<file path="src/rtl/fifo_pkg.sv">
// Shared helpers for the FIFO slice: count-width sizing and depth legality.
package fifo_pkg;

  // Bits needed to hold a count of 0..depth inclusive.
  function automatic int unsigned cnt_width(input int unsigned depth);
    return $clog2(depth + 1);
  endfunction

  // True when v is a non-zero power of two.
  function automatic bit is_pow2(input int unsigned v);
    return (v != 0) && ((v & (v - 1)) == 0);
  endfunction

endpackage

</file>
<file path="src/rtl/mem2p_sw_sr.sv">
// Two-port RAM: one write port, one synchronous-read port with registered
// address, so dout2 reflects the address presented on the previous edge.
module mem2p_sw_sr #(
  parameter  int W  = 8,
  parameter  int D  = 128,
  localparam int DW = $clog2(D)
) (
  input  logic          clk,
  input  logic          we1,
  input  logic [DW-1:0] addr1,
  input  logic [W-1:0]  din1,
  input  logic [DW-1:0] addr2,
  output logic [W-1:0]  dout2
);

  logic [W-1:0]  r_mem [D];
  logic [DW-1:0] r_addr2;

  // Write port and read-address register.
  always_ff @(posedge clk) begin
    if (we1) r_mem[addr1] <= din1;
    r_addr2 <= addr2;
  end

  assign dout2 = r_mem[r_addr2];

endmodule

</file>
<file path="src/rtl/fifo_sr_fwft.sv">
// First-word-fall-through FIFO over a synchronous-read RAM. A prefetch and a
// two-entry output stage hide the RAM read latency so one push and one pop
// can be accepted every cycle.
module fifo_sr_fwft
  import fifo_pkg::*;
#(
  parameter  int W  = 8,
  parameter  int D  = 128,
  localparam int DW = $clog2(D),
  localparam int CW = cnt_width(D)
) (
  input  logic          clk,
  input  logic          rst,
  input  logic          wr_en,
  input  logic [W-1:0]  wr_data,
  output logic          full,
  input  logic          rd_en,
  output logic [W-1:0]  rd_data,
  output logic          rd_valid,
  output logic [CW-1:0] count
);

  if (!is_pow2(D)) begin : g_depth_check
    $error("fifo_sr_fwft: D must be a power of two");
  end

  logic [DW-1:0] r_wr_ptr;
  logic [DW-1:0] r_rd_ptr;
  logic [CW-1:0] r_ram_cnt;
  logic [CW-1:0] r_count;
  logic          r_pend;
  logic [1:0]    r_occ;
  logic [W-1:0]  r_slot0;
  logic [W-1:0]  r_slot1;

  logic          w_push;
  logic          w_pop;
  logic          w_fetch;
  logic [1:0]    w_occ_mid;
  logic [1:0]    w_load;
  logic [W-1:0]  w_dout2;

  assign full     = (r_count == CW'(D));
  assign count    = r_count;
  assign rd_valid = (r_occ != 2'd0);
  assign rd_data  = r_slot0;

  // Accept conditions and prefetch decision. The stage may hold at most two
  // entries once the in-flight fetch lands, counted after this cycle's pop.
  always_comb begin
    w_push    = wr_en && !full;
    w_pop     = rd_en && (r_occ != 2'd0);
    w_occ_mid = r_occ - {1'b0, w_pop};
    w_load    = w_occ_mid + {1'b0, r_pend};
    w_fetch   = (r_ram_cnt != '0) && (w_load < 2'd2);
  end

  mem2p_sw_sr #(
    .W (W),
    .D (D)
  ) u_mem (
    .clk   (clk),
    .we1   (w_push),
    .addr1 (r_wr_ptr),
    .din1  (wr_data),
    .addr2 (r_rd_ptr),
    .dout2 (w_dout2)
  );

  // Pointers, RAM-resident count, fetch-pending flag and total count.
  always_ff @(posedge clk) begin
    if (rst) begin
      r_wr_ptr  <= '0;
      r_rd_ptr  <= '0;
      r_ram_cnt <= '0;
      r_pend    <= 1'b0;
      r_count   <= '0;
    end else begin
      if (w_push)  r_wr_ptr <= r_wr_ptr + DW'(1);
      if (w_fetch) r_rd_ptr <= r_rd_ptr + DW'(1);
      r_ram_cnt <= r_ram_cnt + CW'(w_push) - CW'(w_fetch);
      r_pend    <= w_fetch;
      r_count   <= r_count + CW'(w_push) - CW'(w_pop);
    end
  end

  // Output stage: pop shifts slot1 into slot0, then a returning fetch lands
  // in the first free slot (later assignment overrides the shift).
  always_ff @(posedge clk) begin
    if (rst) begin
      r_slot0 <= '0;
      r_slot1 <= '0;
      r_occ   <= 2'd0;
    end else begin
      if (w_pop) r_slot0 <= r_slot1;
      if (r_pend && (w_occ_mid == 2'd0)) r_slot0 <= w_dout2;
      if (r_pend && (w_occ_mid == 2'd1)) r_slot1 <= w_dout2;
      r_occ <= w_load;
    end
  end

`ifndef SYNTHESIS
  // Occupancy invariants and overflow guard for the output stage.
  always_ff @(posedge clk) begin
    if (!rst) begin
      assert (r_count <= CW'(D));
      assert (r_occ <= 2'd2);
      assert (!(r_pend && (w_occ_mid == 2'd2)));
      assert (r_count == r_ram_cnt + CW'(r_pend) + CW'(r_occ));
    end
  end
`endif

endmodule

</file>
<file path="config.mk">
export PLATFORM = ihp-sg13g2
export DESIGN_NAME = fifo_sr_fwft
export DESIGN_NICKNAME = d
export VERILOG_FILES = /design/src/rtl/fifo_pkg.sv /design/src/rtl/mem2p_sw_sr.sv /design/src/rtl/fifo_sr_fwft.sv
export SDC_FILE = /design/constraint.sdc
export NUM_CORES = 1
export LEC_CHECK = 0
export BUFFER_PORTS_ARGS = -buffer_cell sg13g2_buf_2
export CORE_UTILIZATION = 50
export DETAILED_ROUTE_END_ITERATION = 8
export PLACE_DENSITY_LB_ADDON = 0.1
export SYNTH_ARGS = -nofsm -noshare
export SYNTH_HDL_FRONTEND = slang
export SYNTH_SLANG_ARGS = --single-unit
</file>
<file path="constraint.sdc">
create_clock -name clk -period 1.6 [get_ports clk]
set_clock_uncertainty 0.1 [all_clocks]
set_input_delay 0.08 -clock clk [delete_from_list [all_inputs] [get_ports clk]]
set_output_delay 0.08 -clock clk [all_outputs]
set_load 0.005 [all_outputs]
</file>
# Word level (Yosys, flattened, before mapping)
# Memory sizes are Yosys's and may differ from the RTL's. A register that Yosys moved wholly into a read port is not among the register bits.
# Index checks and enable logic that the tools add are counted.
# Widths: inputs -> output; s select.
# word_totals
reg_bits	49
mem_bits_rw	1024
output_inout_bits	18
elab_cells	34
n_memories	1
# classes
n_addsub	8
magnitude_cmp	1
eq_ne	2
n_mux	4
n_reduce_logical	10
# memory_table
memory	depth	width	rd	rd_ports_with_merged_regs	wr	line	rtl
u_mem.r_mem	128	8	1	1	1	mem2p_sw_sr.sv:16	logic [W-1:0] r_mem [D];
# ops
cell	count
$add 8x1->8	2
$mux 8	2
$sub 8x1->8	2
$add 7x1->7 const B	2
$eq 8x8->1 const B	1
$reduce_bool 8->1	1
$logic_and 1x1->1	5
$reduce_bool 2->1	2
$add 2x1->2	1
$eq 2x1->1 const B	1
$logic_not 2->1	1
$lt 2x2->1 const B	1
$mux 1	2
$sub 2x1->2	1
$logic_not 1->1	1

# Depth between registers and ports, before layout
# Gate-level depths: netlist of the first run.
# depth
word_depth	7
mapped_depth	12
mapped_depth_nobuf	7

# Cells and area by module
# From an unflattened synthesis of the first run, not the netlist that was laid out.
# unflattened
hier_cells	3523
hier_area_um2	94086.3
# modules_own_cells
module	n_inst	cells_each	area_per_inst_um2	seq_area_each_um2
mem2p_sw_sr	1	3213	88946.2	50507.5
fifo_sr_fwft	1	310	5140.1	2400.5

# Least setup slack after synthesis of the first run
# Ideal clock, no wire load.
# synth_path
path_kind	reg-to-reg
from	reg r_pend
to	reg r_rd_ptr[6]
setup_ns	0.122
arrival_ns	1.279
required_ns	1.378
setup_slack_ns	0.099
stages_incl_launch_ff	11
period_less_slack_ns	1.501
cell_sequence	dfrbpq_1 > buf_8 > nor2b_1 > mux2_2 > a22oi_1 > buf_4 > and4_1 > buf_2 > nand4_1 > xor2_1 > nor2_1
# synth_between
elab_chain_cells	3
# synth_rtl
element	line	rtl
start, declared	fifo_sr_fwft.sv:31	logic r_pend;
start signal, assigned	fifo_sr_fwft.sv:82	r_pend <= w_fetch;
$add 2x1->2	fifo_sr_fwft.sv:54	w_load = w_occ_mid + {1'b0, r_pend};
$lt 2x2->1	fifo_sr_fwft.sv:55	w_fetch = (r_ram_cnt != '0) && (w_load < 2'd2);
$logic_and 1x1->1	fifo_sr_fwft.sv:55	
end signal, assigned	fifo_sr_fwft.sv:80	if (w_fetch) r_rd_ptr <= r_rd_ptr + DW'(1);
end, declared	fifo_sr_fwft.sv:28	logic [DW-1:0] r_rd_ptr;
# No other way between the ends.
# A chain may end at the register's enable or synchronous reset.

==> out/metrics.cfg, run 1 <==
[layout]
insertedDiodeCount=0
utilization_pct=62.5
nFillCells=8607
final_net_count=5265
multi_input_area_sq_um=36400
drive_above_1_share_pct=16.6
register_area_sq_um=52900
final_cell_area_sq_um=118000
areaGrowthSynthToFinish_pct=24.5
stdcell_count=5258

[cts]
cts_root_buffer=buf_16
cts_sinks=1080
clk_latency_ps=420
numCtsBuffers=184
tritoncts=built
path_clk_slew_ps=20
htreeDepth=5
clk_path_buf_depth=4

[sta]
worstMarginPinSlew_ps=313
rsz0062_at_grt=yes
clock.fmax_ghz=0.515
finalHoldViolations=0
slew-limit-headroom_pct=87.5
slew_viol_final=0
min_period_ps=1940
fin_hold_ws_ps=74.4
fin_setup_tns_ps=-4440
setup_violations=16
fanout_violations=1
finalWorstSetupSlack_ps=-342
fin_crit_sh_pct=121

[die]
die_height_um=471
die_w_um=471
num_io_pins=30
dieArea_sq_um=222000
core-area_sq_um=189000
n_tap_cell=0
num_rows=115
start_util_pct=50.2

[global_routing]
grt_use_total_pct=11.9
gr-total-overflow=0
grt_max_degree=17
grt_pass1_wl_mm=293
grt_pass1_vias=34300
antenna_found_initial=2

[critical_path]
start_kind=flip-flop
reg2reg_slack_ps=-340
worst_ep_required_time_ps=1780
crit_path_end_kind=flip-flop
crit_fanout=6
crit_type=reg2reg
reg2reg_depth=12
cp_data_arrival_time_ps=2130
rr_endpoint=rd_data[4]

[worst_hold_path]
whs_path_depth=3
min_from=wr_data[0]
hold_path.class=in2reg
hold_end=u_mem.r_mem[4][0]

[power]
p_leak_nw=5420
power_density_nw_per_um2=644
peakVddDrop_uv=52100

[route]
wl_per_cell_um=39.2
drt-total-wl_mm=206
ant_nets=0
vias=31600
firstDrtPassIters=4
drt_drc_violations_left=0
viasPerCell=6.02
drt_iter0_drc=1587

[synth]
netlist_top_cells_area=dfrbpq_1, mux2_1, mux4_1
syn-cell-area_sq_um=95100
synth_top_area_share_pct=55.6
seq_area_frac_synth_pct=55.6
synth_largest_area_cell=dfrbpq_1
synth_cell_types=39
syn_inst=3566
yosysWarningCount=1
ys_seq_elements=1080
syn_area_per_cell_sq_um=26.7

[placed_design]
dpl.cell_count=4969
dpl_cell_area_sq_um=106000
port_buffers=29
globalplace.congestion=0.501
hpwl_mm=154

[status]
violations=fanout limit, setup timing
status=finished with violations

[job]
maxCapViolations=0

-- power by group --
group          switching [mW]  total, mW  internal (mW)
logic                    5.09       12.4           7.27
registers               0.368       38.0           37.6
clock network            8.54       25.9           17.4
-- how the worst max path moves through the flow --
stage	startpoint	slack (ps)	endpoint	depth (start not counted)
2_1_floorplan	r_pend	100	r_rd_ptr[6]	10
3_3_place_gp	flip-flop	-520	rd_data[0]	12
3_5_place_dp	flip-flop	-660	rd_data[6]	11
4_1_cts	flip-flop	-310	r_slot1[4]	10
5_1_grt	flip-flop	-410	rd_data[7]	10
6_report	flip-flop	-340	rd_data[4]	12
-- layout make-up --
cell class | count | share of cell area [%]
Sequential cell | 1080 | 44.7
Multi-Input combinational cell | 2033 | 30.7
Timing Repair Buffer | 854 | 10.5
Clock buffer | 191 | 7.32
Tie cell | 1080 | 6.62
Inverter | 20 | 0.0965
-- logic make-up (layout without fill, tap and decap cells) --
family                    after synthesis  after routing  share of synthesized area (%)
AOI/OAI and AO/OA                     153            153                           1.71
other                                   1           1080                        0.00763
xor gates and xnor gates               32             32                          0.488
DFF                                  1080           1080                           55.6
buffers and inverters                 452           1065                           6.57
muxes                                1358           1358                           31.0
and+or+nand+nor                       490            490                           4.56
-- cells in the final DEF, fill, tap and decap left out, types with 52 or more instances in the layout --
cell type,Yosys,layout
buf_2,38,167
nor2_2,61,123
mux4_1,245,245
dfrbpq_1,1080,1073
buf_8,108,238
mux2_1,1112,1106
o21ai_1,52,52
nor2_1,163,101
buf_16,6,235
buf_1,150,349
tiehi,1,1080
-- critical path, cell delays in order, from the launching register on --
cell and delay (ps):
dfrbpq_1 180, buf_8 80, buf_16 70, buf_2 90
buf_8 90, nor2b_2 130, buf_8 100, buf_1 130
a221oi_1 150, nor4_2 250, a21oi_2 120, a221oi_1 220
a21oi_1 100
-- synthesized netlist by cell type (all sizes together) --
library cell	count
tiehi	1
mux4	245
o21ai	52
mux2	1113
and3	3
nand3b	2
a21oi	32
and2	20
nor2	224
xor2	17
buf	432
a22oi	36
nor2b	25
dfrbpq	1080
and4	9
or2	10
a221oi	25
nand3	46
xnor2	15
nand2	59
or3	5
nor3	30
inv	20
nand2b	34
nand4	13
nor4	10
a21o	8
-- what timing repair did --
action                     in CTS  in global routing
gates cloned                    0                  0
hold endpoints to repair       75                  0
setup endpoints to repair     714                778
setup buffers                  76                 25
hold buffers                    8                  0
pin swaps                      91                 73
resized for setup             138                130
-- registers in the layout, summed over array words and instances (netlist names), named ones only --
name	flops
u_mem.r_mem	1024
count	8
r_ram_cnt	8
r_slot1	8
rd_data	8
r_rd_ptr	7
r_wr_ptr	7
r_occ	2
r_pend	1
-- routing by layer --
layer | track usage (%) | routed length [um] | vias to the layer above
Metal5 | 0.0336 | 202 | -
Metal4 | 0.353 | 4450 | 9
Metal3 | 20.7 | 98300 | 468
Metal2 | 26.8 | 103000 | 14800
Metal1 | - | - | 16300
-- metrics by stage --
| stage | setup WS, ps | power [mW] |
|---|---|---|
| global placement | -519 | 49.6 |
| detailed placement | -660 | 49.7 |
| global route | -411 | 78.0 |
| CTS | -306 | 75.9 |
| floorplan | 98.8 | 46.1 |
| finish | -342 | 76.3 |
Power figures use the tool's default switching activity.
==> run 2, diff against run 1 <==
Settings changed: CORE_ASPECT_RATIO set to 1.5.
Clock period 1.6 ns to 1.57 ns, I/O delays scaled along.
==> run 2 against run 1 <==
Against the previous run: the run still ends with fanout limit, setup timing unresolved; flip-flop and latch count unchanged; setup slack worse by 69 ps; sequential share of layout area down 0.61 points; register-to-register slack worse by 70 ps; wire length up 1.3%; clock-buffer cell count unchanged; clock power up 2%; critical path type unchanged; largest cell class unchanged; largest power group unchanged; highest routed layer unchanged.
==> out/metrics.cfg, run 2 (synthesis gave the netlist of run 1 again) <==
[critical_path]
rr_endpoint=rd_data[0]
reg2reg_slack_ps=-410  ; -70 ps
crit_type=reg2reg
start_kind=flip-flop
crit_path_end_kind=flip-flop
cp_data_arrival_time_ps=2170  ; +40 ps
worst_ep_required_time_ps=1760  ; -20 ps
reg2reg_depth=11  ; -1
crit_fanout=7  ; +1

[cts]
htreeDepth=5  ; unchanged
clk_path_buf_depth=4  ; unchanged
clk_latency_ps=430  ; about the same
cts_root_buffer=buf_16
cts_sinks=1080  ; unchanged
path_clk_slew_ps=30  ; about the same
tritoncts=built
numCtsBuffers=184  ; unchanged

[die]
start_util_pct=50.5  ; +0.33 points
dieArea_sq_um=223000  ; +0.28%
die_height_um=569  ; +21%
core-area_sq_um=188000  ; -0.65%
num_io_pins=30  ; unchanged
n_tap_cell=0  ; unchanged
die_w_um=391  ; -17%
num_rows=140  ; +22%

[power]
p_comb_share_pct=16.2  ; about the same
peakVddDrop_uv=10200  ; -80%
power_density_nw_per_um2=647  ; +0.46%
p_sw_share_pct=18.4  ; about the same
p_total_mw=77.7  ; +1.8%
pwr-share-seq_pct=49.8  ; about the same
power_switching_mw=14.3  ; +1.9%
p_leak_nw=5290  ; -2.4%
internal_power_mw=63.4  ; +1.8%
p_clk_share_pct=34.0  ; about the same

[route]
drt_iter0_drc=2057  ; +30%
drt-total-wl_mm=209  ; +1.3%
wl_per_cell_um=39.0  ; -0.54%
wl_metal2_mm=116  ; +12%
drt_drc_violations_left=0  ; unchanged
ant_nets=0  ; unchanged
wl_metal3_mm=87.8  ; -11%
vias=32500  ; +2.7%
highest_layer=Metal5
viasPerCell=6.07  ; +0.89%
dr_wl_metal4_mm=5.44  ; +22%
firstDrtPassIters=5  ; +1

[sta]
finalWorstSetupSlack_ps=-411  ; -68.6 ps
fin_setup_tns_ps=-20550  ; -16110 ps
finalHoldViolations=0  ; unchanged
slew-limit-headroom_pct=84.2  ; -3.3 points
fin_crit_sh_pct=126  ; +4.8 points
rsz0062_at_grt=yes
setup_violations=360  ; +344
min_period_ps=1980  ; +38.6 ps
slew_viol_final=0  ; unchanged
clock.fmax_ghz=0.505  ; -2.0%
worstMarginPinSlew_ps=397  ; +83.5 ps
fanout_violations=1  ; unchanged

[layout]
mostFrequentLayoutCells=mux2_1, tiehi, dfrbpq_1, buf_1, buf_8
areaGrowthSynthToFinish_pct=26.2
utilization_pct=63.8  ; +1.3 points
stdcell_count=5354  ; +1.8%
nFillCells=8388  ; -2.5%
multi_input_area_sq_um=36400  ; about the same
largest_reg_flops=1024  ; unchanged
final_net_count=5361  ; +1.8%
final_cell_area_sq_um=120000  ; +1.4%
drive_above_1_share_pct=17.8  ; +1.2 points
top_register=u_mem.r_mem
register_area_sq_um=52900  ; about the same
layout_commonest_cell=mux2_1
insertedDiodeCount=0  ; unchanged

[status]
violations=fanout limit, setup timing
status=finished with violations

[global_routing]
grt_use_total_pct=11.9  ; +0.055 points
gr-total-overflow=0  ; unchanged
antenna_found_initial=2  ; unchanged
grt_pass1_wl_mm=293  ; about the same
grt_max_degree=17  ; unchanged
grt_pass1_vias=34100  ; -0.55%

[job]
maxCapViolations=0  ; unchanged

[placed_design]
globalplace.congestion=0.483  ; -3.7%
hpwl_mm=158  ; +2.7%
port_buffers=29  ; unchanged
dpl.cell_count=4980  ; +0.22%
dpl_cell_area_sq_um=107000  ; +0.33%

[worst_hold_path]
whs_path_depth=0  ; -3
hold_path.class=reg2reg
min_from=r_rd_ptr[6]

[run 2: how the worst max path moves through the flow]
stage	to	slack (ps)
6_report	rd_data[0]	-410
5_1_grt	r_slot1[4]	-540
4_1_cts	r_slot1[4]	-370
3_5_place_dp	r_slot1[3]	-670
3_3_place_gp	r_slot1[3]	-520
2_1_floorplan	r_rd_ptr[6]	70
[run 2: power groups by stage]
stage                     registers [mW]  clock network (mW)  logic (mW)
after floorplan                     38.8                   0        8.17
after global placement              38.9                   0        11.5
after detailed placement            39.0                   0        11.5
after CTS                           38.7                26.5        12.3
after global routing                38.7                27.6        13.2
final                               38.7                26.4        12.6
[run 2: final cells by class]
type	instances	area share, %
clock buffers	191	7.22
multi-input cells	2033	30.3
tie cells	1080	6.53
inverters	20	0.0982
flip-flops and latches	1080	44.1
repair buffers	950	11.7
[run 2: critical path: stages (launching register included)]
cell and delay (ps):
dfrbpq_2 210, buf_16 100, buf_2 100, buf_16 80
buf_16 70, mux4_1 220, mux2_1 150, a221oi_1 370
and4_1 260, nor4_2 60, nor2_1 70, nor3_1 50
[run 2: metal layers]
layer   track usage [%]  vias up
Metal4            0.366       12
Metal3             18.2      611
Metal2             30.2    15400
Metal1                -    16500
Metal5                0        -
[run 2: repair_timing]
action / CTS / global route
endpoints found under the setup margin: 708 / 1052
pin swaps: 91 / 79
resized for setup: 137 / 167
hold buffers: 10 / 1
setup buffers: 80 / 104
hold endpoints to repair: 108 / 3
[run 2: through the flow]
stage | setup slack [ps] | hold slack [ps]
2_1_floorplan | 68.8 | 91.1
3_3_place_gp | -522 | 124
3_5_place_dp | -672 | 125
4_1_cts | -369 | 3.97
5_1_grt | -542 | 51.8
6_report | -411 | 128
==> run 3, diff against run 2 <==
Settings changed: CORE_ASPECT_RATIO 1.5 to not set.
==> run 3 against run 2 <==
Against the previous run: flip-flop and latch count unchanged; final cell count is 1.3% lower; the flow still finishes with violations (fanout limit, setup timing); first-iteration DRC count decreased by 22%; wire length shrank 1.6%; clock-buffer cell count unchanged; total power barely moved; clock power barely moved; critical endpoint is now rd_data[6]; largest cell class unchanged.
==> out/metrics.cfg, run 3 (synthesis gave the netlist of run 1 again) <==
[status]
status=finished with violations
violations=fanout limit, setup timing

[placed_design]
hpwl_mm=155  ; -2.0%
dpl_cell_area_sq_um=107000  ; +0.26%
port_buffers=29  ; unchanged
globalplace.congestion=0.504  ; +4.3%

[route]
wl_metal2_mm=103  ; -11%
drt_drc_violations_left=0  ; unchanged
drt-total-wl_mm=206  ; -1.6%
drt_iter0_drc=1605  ; -22%
highest_layer=Metal5
viasPerCell=5.97  ; -1.6%
firstDrtPassIters=5  ; unchanged
dr_wl_metal4_mm=4.43  ; -19%
vias=31600  ; -2.8%
wl_per_cell_um=38.9  ; -0.33%
wl_metal3_mm=97.9  ; +12%
ant_nets=0  ; unchanged

[layout]
drive_above_1_share_pct=16.6  ; -1.2 points
layout_commonest_cell=mux2_1
mostFrequentLayoutCells=mux2_1, tiehi, dfrbpq_1, buf_1, buf_8
insertedDiodeCount=0  ; unchanged
areaGrowthSynthToFinish_pct=24.3
final_net_count=5294  ; -1.2%
largest_reg_flops=1024  ; unchanged
final_cell_area_sq_um=118000  ; -1.5%
top_register=u_mem.r_mem

[sta]
fin_setup_tns_ps=-34540  ; -13990 ps
clock.fmax_ghz=0.506  ; +0.26%
fanout_violations=1  ; unchanged
rsz0062_at_grt=yes
finalHoldViolations=0  ; unchanged
fin_crit_sh_pct=126  ; -0.32 points
finalWorstSetupSlack_ps=-406  ; +5.06 ps
slew_viol_final=0  ; unchanged
min_period_ps=1980  ; -5.06 ps
setup_violations=612  ; +70%
slew-limit-headroom_pct=84.5  ; +0.35 points
worstMarginPinSlew_ps=388  ; -8.86 ps

[global_routing]
grt_pass1_vias=34600  ; +1.4%
grt_pass1_wl_mm=292  ; -0.11%
gr-total-overflow=0  ; unchanged
antenna_found_initial=0  ; -2
grt_use_total_pct=11.8  ; -0.070 points
grt_max_degree=17  ; unchanged

[die]
die_height_um=471  ; -17%
dieArea_sq_um=222000  ; -0.28%
num_io_pins=30  ; unchanged
num_rows=115  ; -18%
n_tap_cell=0  ; unchanged
start_util_pct=50.2  ; -0.33 points
core-area_sq_um=189000  ; +0.66%
die_w_um=471  ; +20%

[critical_path]
crit_path_top_delay_cell=a221oi_1
start_kind=flip-flop
worst_ep_required_time_ps=1760  ; about the same
crit_type=reg2reg
crit_chain=buf_8 -> buf_16 -> buf_16 -> buf_16 -> nand2b_1 -> o21ai_1 -> a221oi_1 -> o21ai_1 -> buf_2 -> a221oi_1 -> buf_2 -> o21ai_1 -> a21oi_1
crit_path_end_kind=flip-flop
slowest_delay_ps=360  ; about the same
cp_data_arrival_time_ps=2170  ; about the same
crit_fanout=4  ; -3
critPathBufInv=6  ; +2
critPathTopFamily=compound AO/OA/AOI/OAI gates

[cts]
cts_root_buffer=buf_16
clk_latency_ps=420  ; about the same
clk_path_buf_depth=4  ; unchanged
htreeDepth=5  ; unchanged
tritoncts=built
numCtsBuffers=184  ; unchanged
cts_sinks=1080  ; unchanged
path_clk_slew_ps=30  ; about the same

[worst_hold_path]
hold_path.class=in2reg

[job]
maxCapViolations=0  ; unchanged

[power]
p_leak_nw=5410  ; +2.4%
peakVddDrop_uv=6740  ; -34%
power_density_nw_per_um2=656  ; +1.4%

## run 3: cell types whose count changed in the layout (fill, tap and decap cells not counted), moves of 8 or more
cell    delta
buf_8     -44
nor2_1    +27
nor2_2    -27
buf_1     -26
buf_16    -14
buf_4     +11
buf_2      +8
## run 3: routing by layer
layer | global-route usage (%) | vias up
Metal4 | 0.258 | 2
Metal5 | 0 | -
Metal2 | 27.1 | 14800
Metal3 | 20.5 | 456
Metal1 | - | 16400
## run 3: area by class of cell
type                    count  area [sq um]
flip-flops and latches   1080         52900
inverters                  20           112
tie cells                1080          7840
fillers                  8601         71200
repair buffers            883         12400
clock buffers             191          8660
multi-input cells        2033         36300
## run 3: what timing repair did
action / CTS / global route
pin swaps: 82 / 44
hold buffers: 9 / 0
setup endpoints to repair: 832 / 1049
resized for setup: 154 / 35
hold endpoints to repair: 72 / 0
setup buffers: 91 / 15
## run 3: path summary, 6_finish.rpt
path	startpoint	endpoint	slack [ps]	depth (start not counted)
worst min-delay path	wr_data[1]	u_mem.r_mem[114][1]	80	3
worst max-delay path	flip-flop	rd_data[6]	-410	13
worst min register to register	r_rd_ptr[6]	flip-flop	130	0
worst max register to register	flip-flop	rd_data[6]	-410	13
## run 3: tightest hold or removal path, cell delays in order
cell,delay (ps)
buf_2,190
buf_8,160
mux2_1,120
## run 3: per-stage QoR
step	setup slack, ps	hold WS, ps	utilization [%]	total power [mW]	std cells
finish	-406	76.0	62.4	77.6	5287
global route	-508	14.7	62.4	79.4	5287
CTS	-399	13.3	62.3	77.5	5278
detailed placement	-787	114	56.5	50.9	4993
global placement	-615	108	56.5	50.8	4992
floorplan	68.8	91.1	-	47.0	4645
## run 3: power breakdown
part           switching, mW  internal [mW]
Sequential             0.376           38.3
Combinational           5.11           7.32
Clock                   8.77           17.7
Total                   14.3           63.3
